File: src/rtl/rvfi_imem_learn_check.sv
// ---------------------------------------------------------------------------
// rvfi_imem_learn_check
//
// Instruction-memory consistency checker that sits beside a core's RVFI port.
// Each of NSLOTS slots watches one halfword address. The first retired
// instruction that covers that halfword teaches the slot its contents. Every
// later retirement covering the same halfword must report identical bits.
// The first mismatch seen is captured on registered outputs and held until
// reset.
//
// Optional feature (macro RISCV_FORMAL_IMEM_STORE_INVAL_EN):
//   When defined, a retired store that writes either byte of a tracked
//   halfword makes that slot forget its learned contents, so self-modifying
//   code is accepted. When undefined, the store inputs are unused and a
//   changed instruction is always reported as a mismatch.
//
// Parameters:
//   XLEN   - address/data width
//   NRET   - retire channels per cycle
//   NSLOTS - number of tracked halfword addresses (1..16)
//
// Ports:
//   clk            - clock
//   reset          - asynchronous active-high reset
//   trk_addr       - per-slot tracked halfword address (bit 0 ignored), stable
//   rvfi_valid     - retire valid per channel
//   rvfi_insn      - retired instruction per channel
//   rvfi_pc_rdata  - instruction PC per channel
//   rvfi_mem_addr  - memory byte address per channel
//   rvfi_mem_wmask - store byte mask per channel
//   slot_valid     - slot holds learned data
//   check_cnt      - number of comparisons performed (saturating)
//   err            - sticky mismatch flag
//   err_slot       - slot of the first mismatch
//   err_exp        - learned halfword at the first mismatch
//   err_got        - offending halfword at the first mismatch
// ---------------------------------------------------------------------------
module rvfi_imem_learn_check #(
   parameter int XLEN   = 32,
   parameter int NRET   = 1,
   parameter int NSLOTS = 4
) (
   input  logic                   clk,
   input  logic                   reset,
   input  logic [NSLOTS*XLEN-1:0] trk_addr,
   input  logic [NRET-1:0]        rvfi_valid,
   input  logic [NRET*32-1:0]     rvfi_insn,
   input  logic [NRET*XLEN-1:0]   rvfi_pc_rdata,
   input  logic [NRET*XLEN-1:0]   rvfi_mem_addr,
   input  logic [NRET*XLEN/8-1:0] rvfi_mem_wmask,
   output logic [NSLOTS-1:0]      slot_valid,
   output logic [31:0]            check_cnt,
   output logic                   err,
   output logic [3:0]             err_slot,
   output logic [15:0]            err_exp,
   output logic [15:0]            err_got
);

   // Clearing bit 0 turns any byte address into the address of its halfword.
   localparam logic [XLEN-1:0] HALF_MASK = {{(XLEN-1){1'b1}}, 1'b0};

   logic [15:0]       slotData [NSLOTS];
   logic [15:0]       nextData [NSLOTS];
   logic [NSLOTS-1:0] nextValid;
   logic              nextErr;
   logic [3:0]        nextErrSlot;
   logic [15:0]       nextErrExp;
   logic [15:0]       nextErrGot;
   logic [31:0]       checksThisCycle;
   logic [32:0]       cntSum;
   logic [31:0]       nextCnt;
   logic [XLEN-1:0]   pc;
   logic [31:0]       insn;
   logic [XLEN-1:0]   halfAddr;
   logic [15:0]       halfData;
   logic [XLEN-1:0]   byteAddr;

`ifndef RISCV_FORMAL_IMEM_STORE_INVAL_EN
   // Without store invalidation the memory-write side of RVFI has no effect;
   // fold it into a sink so it is visibly consumed.
   logic unusedStoreInputs;
   assign unusedStoreInputs = ^{rvfi_mem_addr, rvfi_mem_wmask};
`endif

   // Walk the retire channels in index order as one combinational chain.
   // Each channel sees the slot state left behind by the channels before it,
   // so a halfword learned by channel 0 is already checked by channel 1 in
   // the same cycle. Within a channel the low halfword is handled before the
   // high one and slots are scanned from 0 upward; the first mismatch reached
   // in that order is the one captured, because nextErr blocks later ones.
   // Store invalidation for a channel runs after that channel's own fetch
   // checks and before the next channel starts.
   always_comb begin
      nextValid       = slot_valid;
      nextData        = slotData;
      nextErr         = err;
      nextErrSlot     = err_slot;
      nextErrExp      = err_exp;
      nextErrGot      = err_got;
      checksThisCycle = '0;
      pc              = '0;
      insn            = '0;
      halfAddr        = '0;
      halfData        = '0;
      byteAddr        = '0;
      for (int c = 0; c < NRET; c++) begin
         if (rvfi_valid[c]) begin
            pc   = rvfi_pc_rdata[c*XLEN +: XLEN];
            insn = rvfi_insn[c*32 +: 32];
            for (int h = 0; h < 2; h++) begin
               if (h == 0 || insn[1:0] == 2'b11) begin
                  halfAddr = (h == 0) ? pc : pc + XLEN'(2);
                  halfData = (h == 0) ? insn[15:0] : insn[31:16];
                  for (int k = 0; k < NSLOTS; k++) begin
                     if ((halfAddr & HALF_MASK) == (trk_addr[k*XLEN +: XLEN] & HALF_MASK)) begin
                        if (!nextValid[k]) begin
                           nextValid[k] = 1'b1;
                           nextData[k]  = halfData;
                        end else begin
                           checksThisCycle = checksThisCycle + 32'd1;
                           if (nextData[k] != halfData && !nextErr) begin
                              nextErr     = 1'b1;
                              nextErrSlot = 4'(k);
                              nextErrExp  = nextData[k];
                              nextErrGot  = halfData;
                           end
                        end
                     end
                  end
               end
            end
`ifdef RISCV_FORMAL_IMEM_STORE_INVAL_EN
            // A written byte hits a slot when it lands on either byte of the
            // tracked halfword, which is the same as matching with bit 0
            // cleared.
            for (int b = 0; b < XLEN/8; b++) begin
               if (rvfi_mem_wmask[c*(XLEN/8) + b]) begin
                  byteAddr = rvfi_mem_addr[c*XLEN +: XLEN] + XLEN'(b);
                  for (int k = 0; k < NSLOTS; k++) begin
                     if ((byteAddr & HALF_MASK) == (trk_addr[k*XLEN +: XLEN] & HALF_MASK)) begin
                        nextValid[k] = 1'b0;
                     end
                  end
               end
            end
`endif
         end
      end
      cntSum  = {1'b0, check_cnt} + {1'b0, checksThisCycle};
      nextCnt = cntSum[32] ? '1 : cntSum[31:0];
   end

   // Register everything computed by the chain. Reset wipes all learned
   // contents and the error capture, so the next covering fetch relearns.
   always_ff @(posedge clk or posedge reset) begin
      if (reset) begin
         slot_valid <= '0;
         check_cnt  <= '0;
         err        <= 1'b0;
         err_slot   <= '0;
         err_exp    <= '0;
         err_got    <= '0;
         for (int k = 0; k < NSLOTS; k++) begin
            slotData[k] <= '0;
         end
      end else begin
         slot_valid <= nextValid;
         check_cnt  <= nextCnt;
         err        <= nextErr;
         err_slot   <= nextErrSlot;
         err_exp    <= nextErrExp;
         err_got    <= nextErrGot;
         for (int k = 0; k < NSLOTS; k++) begin
            slotData[k] <= nextData[k];
         end
      end
   end

endmodule

File: config.mk
export PLATFORM = ihp-sg13g2
export DESIGN_NAME = rvfi_imem_learn_check
export DESIGN_NICKNAME = d
export VERILOG_FILES = /design/src/rtl/rvfi_imem_learn_check.sv
export SDC_FILE = /design/constraint.sdc
export NUM_CORES = 1
export LEC_CHECK = 0
export ABC_AREA = 1
export BUFFER_PORTS_ARGS = -buffer_cell sg13g2_buf_4
export CAP_MARGIN = 25
export CORE_ASPECT_RATIO = 1.2
export CORE_MARGIN = 25
export CORE_UTILIZATION = 45
export DETAILED_ROUTE_END_ITERATION = 8
export PLACE_DENSITY_LB_ADDON = 0.08
export SYNTH_ARGS = -nofsm -noshare
export SYNTH_HDL_FRONTEND = slang
export SYNTH_SLANG_ARGS = --single-unit
File: constraint.sdc
create_clock -name clk -period 16.42 [get_ports clk]
set_input_delay 3.284 -clock clk [delete_from_list [all_inputs] [get_ports clk]]
set_output_delay 3.284 -clock clk [all_outputs]
set_load 0.02 [all_outputs]
==> results of run 1 <==
-- registers in the layout, indices dropped and copies added (netlist names) --
signal      flops
slotData       64
check_cnt      32
err_exp        16
err_got        16
err_slot        4
slot_valid      4
err             1
-- layout make-up --
| class | instances | area share, % |
|---|---|---|
| inverter | 329 | 5.50 |
| clock inverter | 9 | 0.150 |
| clock buffer | 49 | 4.62 |
| multi-input combinational | 1789 | 54.1 |
| sequential | 137 | 20.6 |
| timing repair buffer | 414 | 15.1 |
-- layer usage --
| layer | global-route usage [%] | wire length (µm) | up-vias | share of wire, % |
|---|---|---|---|---|
| Metal1 | - | - | 8706 | - |
| Metal4 | 2.58 | 13200 | 54 | 14 |
| Metal2 | 34.5 | 43200 | 8823 | 45 |
| Metal5 | 0.0385 | 343 | - | 0.36 |
| Metal3 | 20.2 | 39300 | 1323 | 41 |
-- worst max-delay path: cells and delay by family --
| family | cells | cell delay, ps |
|---|---|---|
| and+or+nand+nor | 29 | 7350 |
| AOI/OAI and AO/OA | 2 | 210 |
| xor gates and xnor gates | 1 | 160 |
| buffers and inverters | 1 | 110 |
-- placed cells by master (no fill, tap or decap), types with 22 or more instances in the layout --
cell             instances
sg13g2_a221oi_1         22
sg13g2_a22oi_1          71
sg13g2_nand2_2          23
sg13g2_nand4_1          81
sg13g2_buf_4           262
sg13g2_dfrbpq_1        137
sg13g2_nor3_1           52
sg13g2_nor4_1           42
sg13g2_nand3_1          87
sg13g2_nand2b_1         32
sg13g2_xor2_1           47
sg13g2_xnor2_1         227
sg13g2_nand2_1         306
sg13g2_inv_1           337
sg13g2_buf_1           152
sg13g2_nor2b_1          33
sg13g2_a21oi_1         157
sg13g2_buf_8            33
sg13g2_nor2_1          201
sg13g2_o21ai_1         333
-- stage by stage --
stage	setup slack (ps)	cells	area, µm²	hold WS (ps)
2_1_floorplan	8830	2455	27800	290
6_report	5550	2727	32600	275
4_1_cts	5850	2727	32600	281
3_3_place_gp	5560	2669	31000	269
5_1_grt	4910	2727	32600	297
3_5_place_dp	5470	2669	31000	271
-- worst max path at each step --
stage | startpoint | endpoint | slack [ps] | cells after the start
after global routing | rvfi_pc_rdata[2] | check_cnt[19] | 4910 | 33
after global placement | rvfi_pc_rdata[1] | check_cnt[26] | 5560 | 33
after floorplan | rvfi_pc_rdata[2] | check_cnt[19] | 8830 | 46
after CTS | rvfi_pc_rdata[2] | check_cnt[19] | 5850 | 33
after detailed placement | rvfi_pc_rdata[2] | check_cnt[19] | 5470 | 33
final | rvfi_pc_rdata[2] | check_cnt[19] | 5550 | 33
-- where the power goes --
part	total, mW	switching, mW	internal [mW]
combinational	0.306	0.187	0.119
clock	0.421	0.129	0.290
sequential	0.521	0.0252	0.496
-- cell families after synthesis --
family                 count (synthesis)  share of synthesized area, %
buffers and inverters                529                          12.5
AO/OA/AOI/OAI                        592                          20.3
multiplexers                           9                         0.587
flip-flops                           137                          24.1
AND/OR/NAND/NOR                      914                          28.2
XOR/XNOR                             274                          14.3
==> summary.md, run 1 <==
| Metric | Value |
|---|---|
| Status | `complete, but fails checks` |
| Violations in the final reports | `fanout limit` |
| Global-route wire length before repair | `137000 µm` |
| Register bit total from synthesis | `137` |
| Setup repair after global routing missed its margin | `no` |
| Post-synthesis average cell area | `11.3 µm²` |
| Setup TNS after final layout | `0 ps` |
| Clock tree skew after final layout | `12.8 ps` |
| Static leakage power | `1920 nW` |
| Clock tree from TritonCTS | `done` |
| Largest area contributor in the netlist | `sg13g2_dfrbpq_1` |
| Number of buffer cells added on primary ports | `262` |
| Net count of the mapped netlist | `2686` |
| Tcrit/Tclk final | `66.2%` |
| Die Y | `322 µm` |
| Slowest-stage cell, CP | `sg13g2_nand4_1` |
| Via count | `18900` |
| Post-synthesis cell count | `2455` |
| Initial core utilization | `45.8%` |
| Hold buffers post-CTS | `0` |
| WHS Endpoint | `err_slot[2]` |
| Origin of the worst min-delay path | `err_slot[2]` |
| Core Box Area | `60700 µm²` |
| Depth of the worst register-to-register path | `21` |
| Leading post-synthesis cells by cell area | `sg13g2_dfrbpq_1, sg13g2_xnor2_1, sg13g2_o21ai_1` |
| Area taken by multi-input logic gates | `17600 µm²` |
| Pins over their fanout limit | `1` |
| Internal reg-to-reg setup slack | `12270 ps` |
| Vias per cell | `6.93` |
| Latest clock arrival within the worst-skew pair | `380 ps` |
| Pwr Density | `38.3 nW/µm²` |
| First drt pass iteration count | `5` |
| Overall power | `1.25 mW` |
| Commonest cells in the netlist | `sg13g2_o21ai_1, sg13g2_inv_1, sg13g2_nand2_1, sg13g2_xnor2_1, sg13g2_nor2_1` |
| Number of buffers inserted during clock tree synthesis | `49` |
| Crit path required time | `16670 ps` |
| Clock-pin slew reported for the worst setup and hold paths after clock tree synthesis | `30 ps` |
| Largest net degree at the start of global routing | `17` |
| Max_slew headroom | `75.2%` |
| Routability Congestion | `0.618` |
| Area added between synthesis and finish | `17.2%` |
| H-tree level count | `5` |
| Nature of the critical path startpoint | `input port` |
| Tap Cells | `0` |
| Post-DP HPWL | `81400 µm` |
| Maximum root-to-sink buffer count | `3` |
| Highest cell delay on the worst timing path | `610 ps` |
| Global-route total usage across every layer | `13.9%` |
| Top-level port count | `304` |
| Distinct cell type count after synthesis | `35` |
| Number of gates given a new drive strength after cts | `0` |
| Residual DRC count | `0` |
| Mapped Area | `27800 µm²` |
| Capturing element type of the critical path | `flop` |
| Maxcap violations | `0` |
| Worst r2r dst | `err_exp[10]` |
| Utilization after layout | `53.7%` |
| Final global-route overflow total | `0` |
| Die Span X | `277 µm` |
| Final Net Count | `2951` |
| Sinks on Clock Net | `137` |
| Max Clock Freq | `92.0 MHz` |
| Portion of synthesized cell area occupied by the leading cell type | `24.1%` |
| Crit-path max FO | `8` |
| Area taken by flip-flops and latches | `6710 µm²` |
| Standard-cell rows | `71` |
| Hold violation total from the final report | `0` |
| Slew @ Worst Pin | `621 ps` |
| Yosys warning total | `1` |
| Part of the Yosys area used for sequential elements | `24.1%` |
| Most frequent CP cell | `sg13g2_nor3_2` |
| Routed Wire Length | `95900 µm` |
| Worst hold path stage count | `1` |
| Antenna diodes | `0` |
| Most frequent cell after synthesis | `sg13g2_o21ai_1` |
| Critical register-to-register path startpoint | `slot_valid[0]` |
| Number of setup buffers added after CTS | `0` |
| Peak supply drop | `0.892 mV` |
| Number of pins exceeding their max-slew limit in the final report | `0` |
| Number of antenna-violating nets in the routed design | `0` |
| Type of the most critical hold path | `flop to flop` |
| Number of violations reported at the end of detailed-routing iteration 0 | `2105` |
| Antenna violations before repair | `0` |
| Clock root buffer | `sg13g2_buf_8` |
| Via count of the first global-routing pass | `17800` |
| Shortest clock period the worst path allows after layout | `10870 ps` |
| Die ar. | `89300 µm²` |
| Final setup viols | `0` |
| Arrival @ worst endpoint | `11120 ps` |
| Average wire length per cell after detail routing | `35.2 µm` |
| Leading register cell type out of synthesis | `sg13g2_dfrbpq_1` |
| Share of final-layout standard cells stronger than drive strength 1 | `13.1%` |
| Count of fill cells added during filler insertion | `3672` |
| Setup CP Type | `input port to flop` |
No activity file was read; power rests on OpenSTA's default activity.
==> run 2, diff against run 1 <==
- clock period: 16.42 -> 10.2 ns (I/O delays scaled with it)
==> run 2 against run 1 <==
  * The flow still finishes with violations (fanout limit)
  * Count of clock-buffer cells in the layout unchanged
  * Setup slack worse by 3600 ps
  * Hold slack better by 4.5 ps
  * Clock power up 62%
  * Die area unchanged
  * Critical path depth up 3
  * Sequential cell count unchanged
  * Sequential share of layout area about the same
  * Global-route usage about the same
  * Clock skew down 4.4 ps
  * Critical path type unchanged
  * Critical endpoint unchanged
  * Largest cell class unchanged
  * Highest routed layer unchanged
==> summary.md, run 2 (synthesis gave the netlist of run 1 again) <==
| Metric | Value |
|---|---|
| Arrival @ worst endpoint | `8460 ps` |
| Peak supply drop | `2.90 mV` |
| Pwr Density | `61.7 nW/µm²` |
| Global-route wire length before repair | `138000 µm` |
| Capturing element type of the critical path | `flop` |
| Final global-route overflow total | `0` |
| Overall power | `2.01 mW` |
| Die Y | `322 µm` |
| Net switching power | `0.555 mW` |
| Tcrit/Tclk final | `80.5%` |
| Clock tree from TritonCTS | `done` |
| Number of buffer cells added on primary ports | `262` |
| Crit-path max FO | `8` |
| Via count of the first global-routing pass | `17800` |
| Top-level port count | `304` |
| Hold buffers post-CTS | `0` |
| Non-filler instance count after layout | `2731` |
| Slew @ Worst Pin | `572 ps` |
| First drt pass iteration count | `5` |
| Utilization after layout | `53.8%` |
| Sinks on Clock Net | `137` |
| Max Clock Freq | `122 MHz` |
| Setup repair after global routing missed its margin | `no` |
| Pins over their fanout limit | `1` |
| Number of setup buffers added after CTS | `0` |
| Global-route total usage across every layer | `13.9%` |
| Hold violation total from the final report | `0` |
| Crit path required time | `10450 ps` |
| Shortest clock period the worst path allows after layout | `8210 ps` |
| Placed Cells incl. Taps | `2673` |
| Antenna violations before repair | `0` |
| Clock-pin slew reported for the worst setup and hold paths after clock tree synthesis | `20 ps` |
| Core Box Area | `60700 µm²` |
| Share of final-layout standard cells stronger than drive strength 1 | `13.1%` |
| Share of power burned in the clock network | `33.9%` |
| Number of pins exceeding their max-slew limit in the final report | `0` |
| Initial core utilization | `45.8%` |
| Number of buffers inserted during clock tree synthesis | `49` |
| H-tree level count | `5` |
| Static leakage power | `1900 nW` |
| Slowest-stage cell, CP | `sg13g2_nand4_1` |
| Die ar. | `89300 µm²` |
| Area added between synthesis and finish | `17.3%` |
| Sw Share | `27.5%` |
| Most frequent cells in the layout | `sg13g2_inv_1, sg13g2_o21ai_1, sg13g2_nand2_1` |
| Final setup viols | `0` |
| Registers with the most flip-flops | `slotData x64, check_cnt x32` |
| Most frequent CP cell | `sg13g2_nor3_2` |
| Antenna diodes | `0` |
| Minimum setup slack in the final design | `1990 ps` |
| Die Span X | `277 µm` |
| Setup TNS after final layout | `0 ps` |
| Maxcap violations | `0` |
| Maximum root-to-sink buffer count | `3` |
| Latest clock arrival within the worst-skew pair | `380 ps` |
| Share of power burned in combinational logic | `24.4%` |
| Final Net Count | `2955` |
| Max_slew headroom | `77.2%` |
| Number of antenna-violating nets in the routed design | `0` |
| Clock root buffer | `sg13g2_buf_8` |
| Tap Cells | `0` |
| Internal Dissipation | `1.46 mW` |
| Violations in the final reports | `fanout limit` |
| Setup CP Type | `input port to flop` |
| Reg with most FFs | `slotData` |
| Type of the most critical hold path | `flop to flop` |
| Via count | `18800` |
| Status | `complete, but fails checks` |
| Vias per cell | `6.88` |
| Largest net degree at the start of global routing | `17` |
| Nature of the critical path startpoint | `input port` |
| Routability Congestion | `0.602` |
| Number of violations reported at the end of detailed-routing iteration 0 | `1784` |
| Highest cell delay on the worst timing path | `550 ps` |
| Residual DRC count | `0` |
| Post-DP HPWL | `81600 µm` |
| Most common cell after layout, fill and taps aside | `sg13g2_inv_1` |
| Number of gates given a new drive strength after cts | `0` |
| Routed Wire Length | `95900 µm` |
| Average wire length per cell after detail routing | `35.1 µm` |
| Standard-cell rows | `71` |
| Clock tree skew after final layout | `8.41 ps` |
| Worst setup slack after placement | `1720 ps` |
| Power share of the sequential group | `41.7%` |
| Number of flip-flops in the largest register | `64` |
run 2: worst max-delay path: cells and delay by family:
kind	cells	cell delay, ps
buffers and inverters	4	700
AO/OA/AOI/OAI	2	190
AND/OR/NAND/NOR	29	5370
XOR/XNOR	1	160
run 2: path summary, 6_finish.rpt:
path                                  start       endpoint  slack, ps  cells past startpoint
setup / recovery           rvfi_pc_rdata[1]  check_cnt[19]       1990                     36
hold / removal                  err_slot[3]    err_slot[3]        280                      1
setup reg to reg              slot_valid[0]    err_exp[10]       6100                     22
hold reg to reg                 err_slot[3]    err_slot[3]        280                      1
max in group asynchronous             reset     err_got[9]       6510                      9
min in group asynchronous             reset  check_cnt[30]       1980                      2
run 2: metrics by stage:
step	hold slack, ps	area [µm²]
after floorplan	290	27800
after global placement	270	31100
after detailed placement	271	31100
after CTS	279	32600
after global routing	287	32600
final	280	32600
run 2: area by class of cell:
type | count | area (µm²)
Fill cell | 3738 | 28100
Multi-Input combinational cell | 1789 | 17600
Sequential cell | 137 | 6710
Timing Repair Buffer | 418 | 4940
Inverter | 329 | 1790
Clock buffer | 49 | 1500
Clock inverter | 9 | 49.0
run 2: layer usage:
metal	GRT usage (%)	wire (µm)
Metal2	33.8	42100
Metal4	3.75	14800
Metal3	19.9	38600
Metal5	0.0462	399
run 2: power groups by stage:
stage	Combinational [mW]	Clock, mW	Sequential (mW)
finish	0.491	0.683	0.839
global route	0.532	0.715	0.844
CTS	0.484	0.685	0.839
detailed placement	0.482	0	0.844
global placement	0.478	0	0.843
floorplan	0.286	0	0.845
==> run 3, diff against run 2 <==
- clock period: 10.2 -> 7.95 ns (I/O delays scaled with it)
==> run 3 against run 2 <==
  * The run still ends with fanout limit unresolved
  * Total power up 28%
  * Sequential share of layout area about the same
  * Clock skew up 9.9 ps
  * Utilization about the same
  * First-iteration DRC count up 6.5%
  * Setup slack worse by 850 ps
  * Global-route usage up 0.075 points
  * Combinational power up 29%
  * Via count up 0.81%
  * Die area unchanged
  * Clock power up 28%
  * Non-clock buffer count up 4
  * Critical path type unchanged
  * Critical endpoint is now check_cnt[26]
  * Highest routed layer unchanged
==> summary.md, run 3 (synthesis gave the netlist of run 1 again) <==
| Metric | Value |
|---|---|
| Via count | `19000` |
| Worst setup slack after placement | `855 ps` |
| Number of setup buffers added after CTS | `0` |
| Sw Share | `27.5%` |
| Internal Dissipation | `1.87 mW` |
| First drt pass iteration count | `7` |
| Minimum setup slack in the final design | `1150 ps` |
| Vias per cell | `6.93` |
| Standard-cell rows | `71` |
| Clock root buffer | `sg13g2_buf_8` |
| Shortest clock period the worst path allows after layout | `6800 ps` |
| Die Span X | `277 µm` |
| Arrival @ worst endpoint | `7060 ps` |
| Type of the most critical hold path | `flop to flop` |
| Antenna diodes | `0` |
| Setup repair after global routing missed its margin | `no` |
| Peak supply drop | `2.99 mV` |
| Top-level port count | `304` |
| Area taken by multi-input logic gates | `17600 µm²` |
| Clock tree skew after final layout | `18.3 ps` |
| Highest cell delay on the worst timing path | `390 ps` |
| Final setup viols | `0` |
| Clock tree from TritonCTS | `done` |
| Max_slew headroom | `80.2%` |
| Nature of the critical path startpoint | `input port` |
| Hold_ws | `277 ps` |
| Number of violations reported at the end of detailed-routing iteration 0 | `1900` |
| Top routing layer used | `Metal5` |
| Area taken by flip-flops and latches | `6710 µm²` |
| Post-DP HPWL | `82100 µm` |
| Status | `complete, but fails checks` |
| Pwr Density | `79.1 nW/µm²` |
| Final global-route overflow total | `0` |
| Routability Congestion | `0.654` |
| Slowest-stage cell, CP | `sg13g2_nor3_1` |
| Most frequent cells in the layout | `sg13g2_inv_1, sg13g2_o21ai_1, sg13g2_nand2_1` |
| Setup CP Type | `input port to flop` |
| Via count of the first global-routing pass | `17700` |
| Violations in the final reports | `fanout limit` |
| Antenna violations before repair | `0` |
| Final Net Count | `2959` |
| Power share of the sequential group | `41.7%` |
| Maxcap violations | `0` |
| Reg with most FFs | `slotData` |
| H-tree level count | `5` |
| Setup TNS after final layout | `0 ps` |
| Initial core utilization | `45.8%` |
| Die Y | `322 µm` |
| Largest net degree at the start of global routing | `17` |
| Hold violation total from the final report | `0` |
| Slew @ Worst Pin | `497 ps` |
| Routed Wire Length | `96700 µm` |
| Count of fill cells added during filler insertion | `3740` |
| Sinks on Clock Net | `137` |
| Share of power burned in combinational logic | `24.5%` |
| Registers with the most flip-flops | `slotData x64, check_cnt x32` |
| Global-route total usage across every layer | `14.0%` |
| Die ar. | `89300 µm²` |
| Number of antenna-violating nets in the routed design | `0` |
| Tap Cells | `0` |
| Routed Metal3 length | `39100 µm` |
| Number of gates given a new drive strength after cts | `0` |
| WL Metal2 | `43500 µm` |
| Residual DRC count | `0` |
| Crit-path max FO | `8` |
| Share of power burned in the clock network | `33.8%` |
| Capturing element type of the critical path | `flop` |
| Maximum root-to-sink buffer count | `3` |
| Area added between synthesis and finish | `17.4%` |
| Number of pins exceeding their max-slew limit in the final report | `0` |
| Tcrit/Tclk final | `85.6%` |
| Crit path required time | `8210 ps` |
| Global-route wire length before repair | `138000 µm` |
| Metal4 routed WL | `13800 µm` |
| Pins over their fanout limit | `1` |
| Number of buffers inserted during clock tree synthesis | `49` |
| Latest clock arrival within the worst-skew pair | `390 ps` |
| Static leakage power | `1900 nW` |
| Average wire length per cell after detail routing | `35.3 µm` |
| Clock-pin slew reported for the worst setup and hold paths after clock tree synthesis | `30 ps` |
| Number of buffer cells added on primary ports | `262` |
| Most frequent CP cell | `sg13g2_nand2_2` |
| Hold buffers post-CTS | `0` |
| Max Clock Freq | `147 MHz` |
| Net switching power | `0.711 mW` |
| Core Box Area | `60700 µm²` |
| Number of flip-flops in the largest register | `64` |
| Most common cell after layout, fill and taps aside | `sg13g2_inv_1` |
| Share of final-layout standard cells stronger than drive strength 1 | `13.1%` |
-- run 3: power by group through the flow --
| stage | clock network [mW] | registers (mW) | logic (mW) |
|---|---|---|---|
| floorplan | 0 | 1.08 | 0.367 |
| global placement | 0 | 1.08 | 0.614 |
| detailed placement | 0 | 1.08 | 0.619 |
| CTS | 0.876 | 1.08 | 0.622 |
| global route | 0.913 | 1.08 | 0.685 |
| finish | 0.872 | 1.08 | 0.634 |
-- run 3: final cells by class --
| class | instances | share of cell area, % |
|---|---|---|
| timing repair buffer | 422 | 15.2 |
| clock buffer | 49 | 4.61 |
| clock inverter | 9 | 0.150 |
| sequential | 137 | 20.6 |
| inverter | 329 | 5.49 |
| multi-input combinational | 1789 | 54.0 |
-- run 3: through the flow --
stage / instances / utilization, % / instance area [µm²] / total power, mW
final: 2735 / 53.8 / 32700 / 2.58
after global routing: 2735 / 53.8 / 32700 / 2.68
after CTS: 2735 / 53.8 / 32700 / 2.57
after detailed placement: 2677 / 51.3 / 31100 / 1.70
after global placement: 2677 / 51.3 / 31100 / 1.70
after floorplan: 2455 / - / 27800 / 1.45
-- run 3: worst max-delay path, delay by kind of cell --
| family | cells | cell delay, ps |
|---|---|---|
| compound gates | 1 | 110 |
| xor+xnor | 1 | 100 |
| simple gates | 35 | 4570 |
| buf+inv | 4 | 660 |
-- run 3: worst paths after layout --
| path | to | cells past startpoint | slack, ps | start |
|---|---|---|---|---|
| worst max register to register | check_cnt[26] | 31 | 3960 | slot_valid[0] |
| worst min register to register | err_slot[2] | 1 | 280 | err_slot[2] |
| worst max-delay path | check_cnt[26] | 41 | 1150 | rvfi_pc_rdata[2] |
| worst min-delay path | err_slot[2] | 1 | 280 | err_slot[2] |
| max in group asynchronous | err_exp[12] | 7 | 5210 | reset |
| min in group asynchronous | err_exp[3] | 2 | 1550 | reset |
-- run 3: metal layers --
layer / GRT usage (%) / up-vias
Metal1: - / 8734
Metal2: 34.7 / 8867
Metal3: 19.9 / 1326
Metal4: 3.14 / 27
Metal5: 0.0423 / -
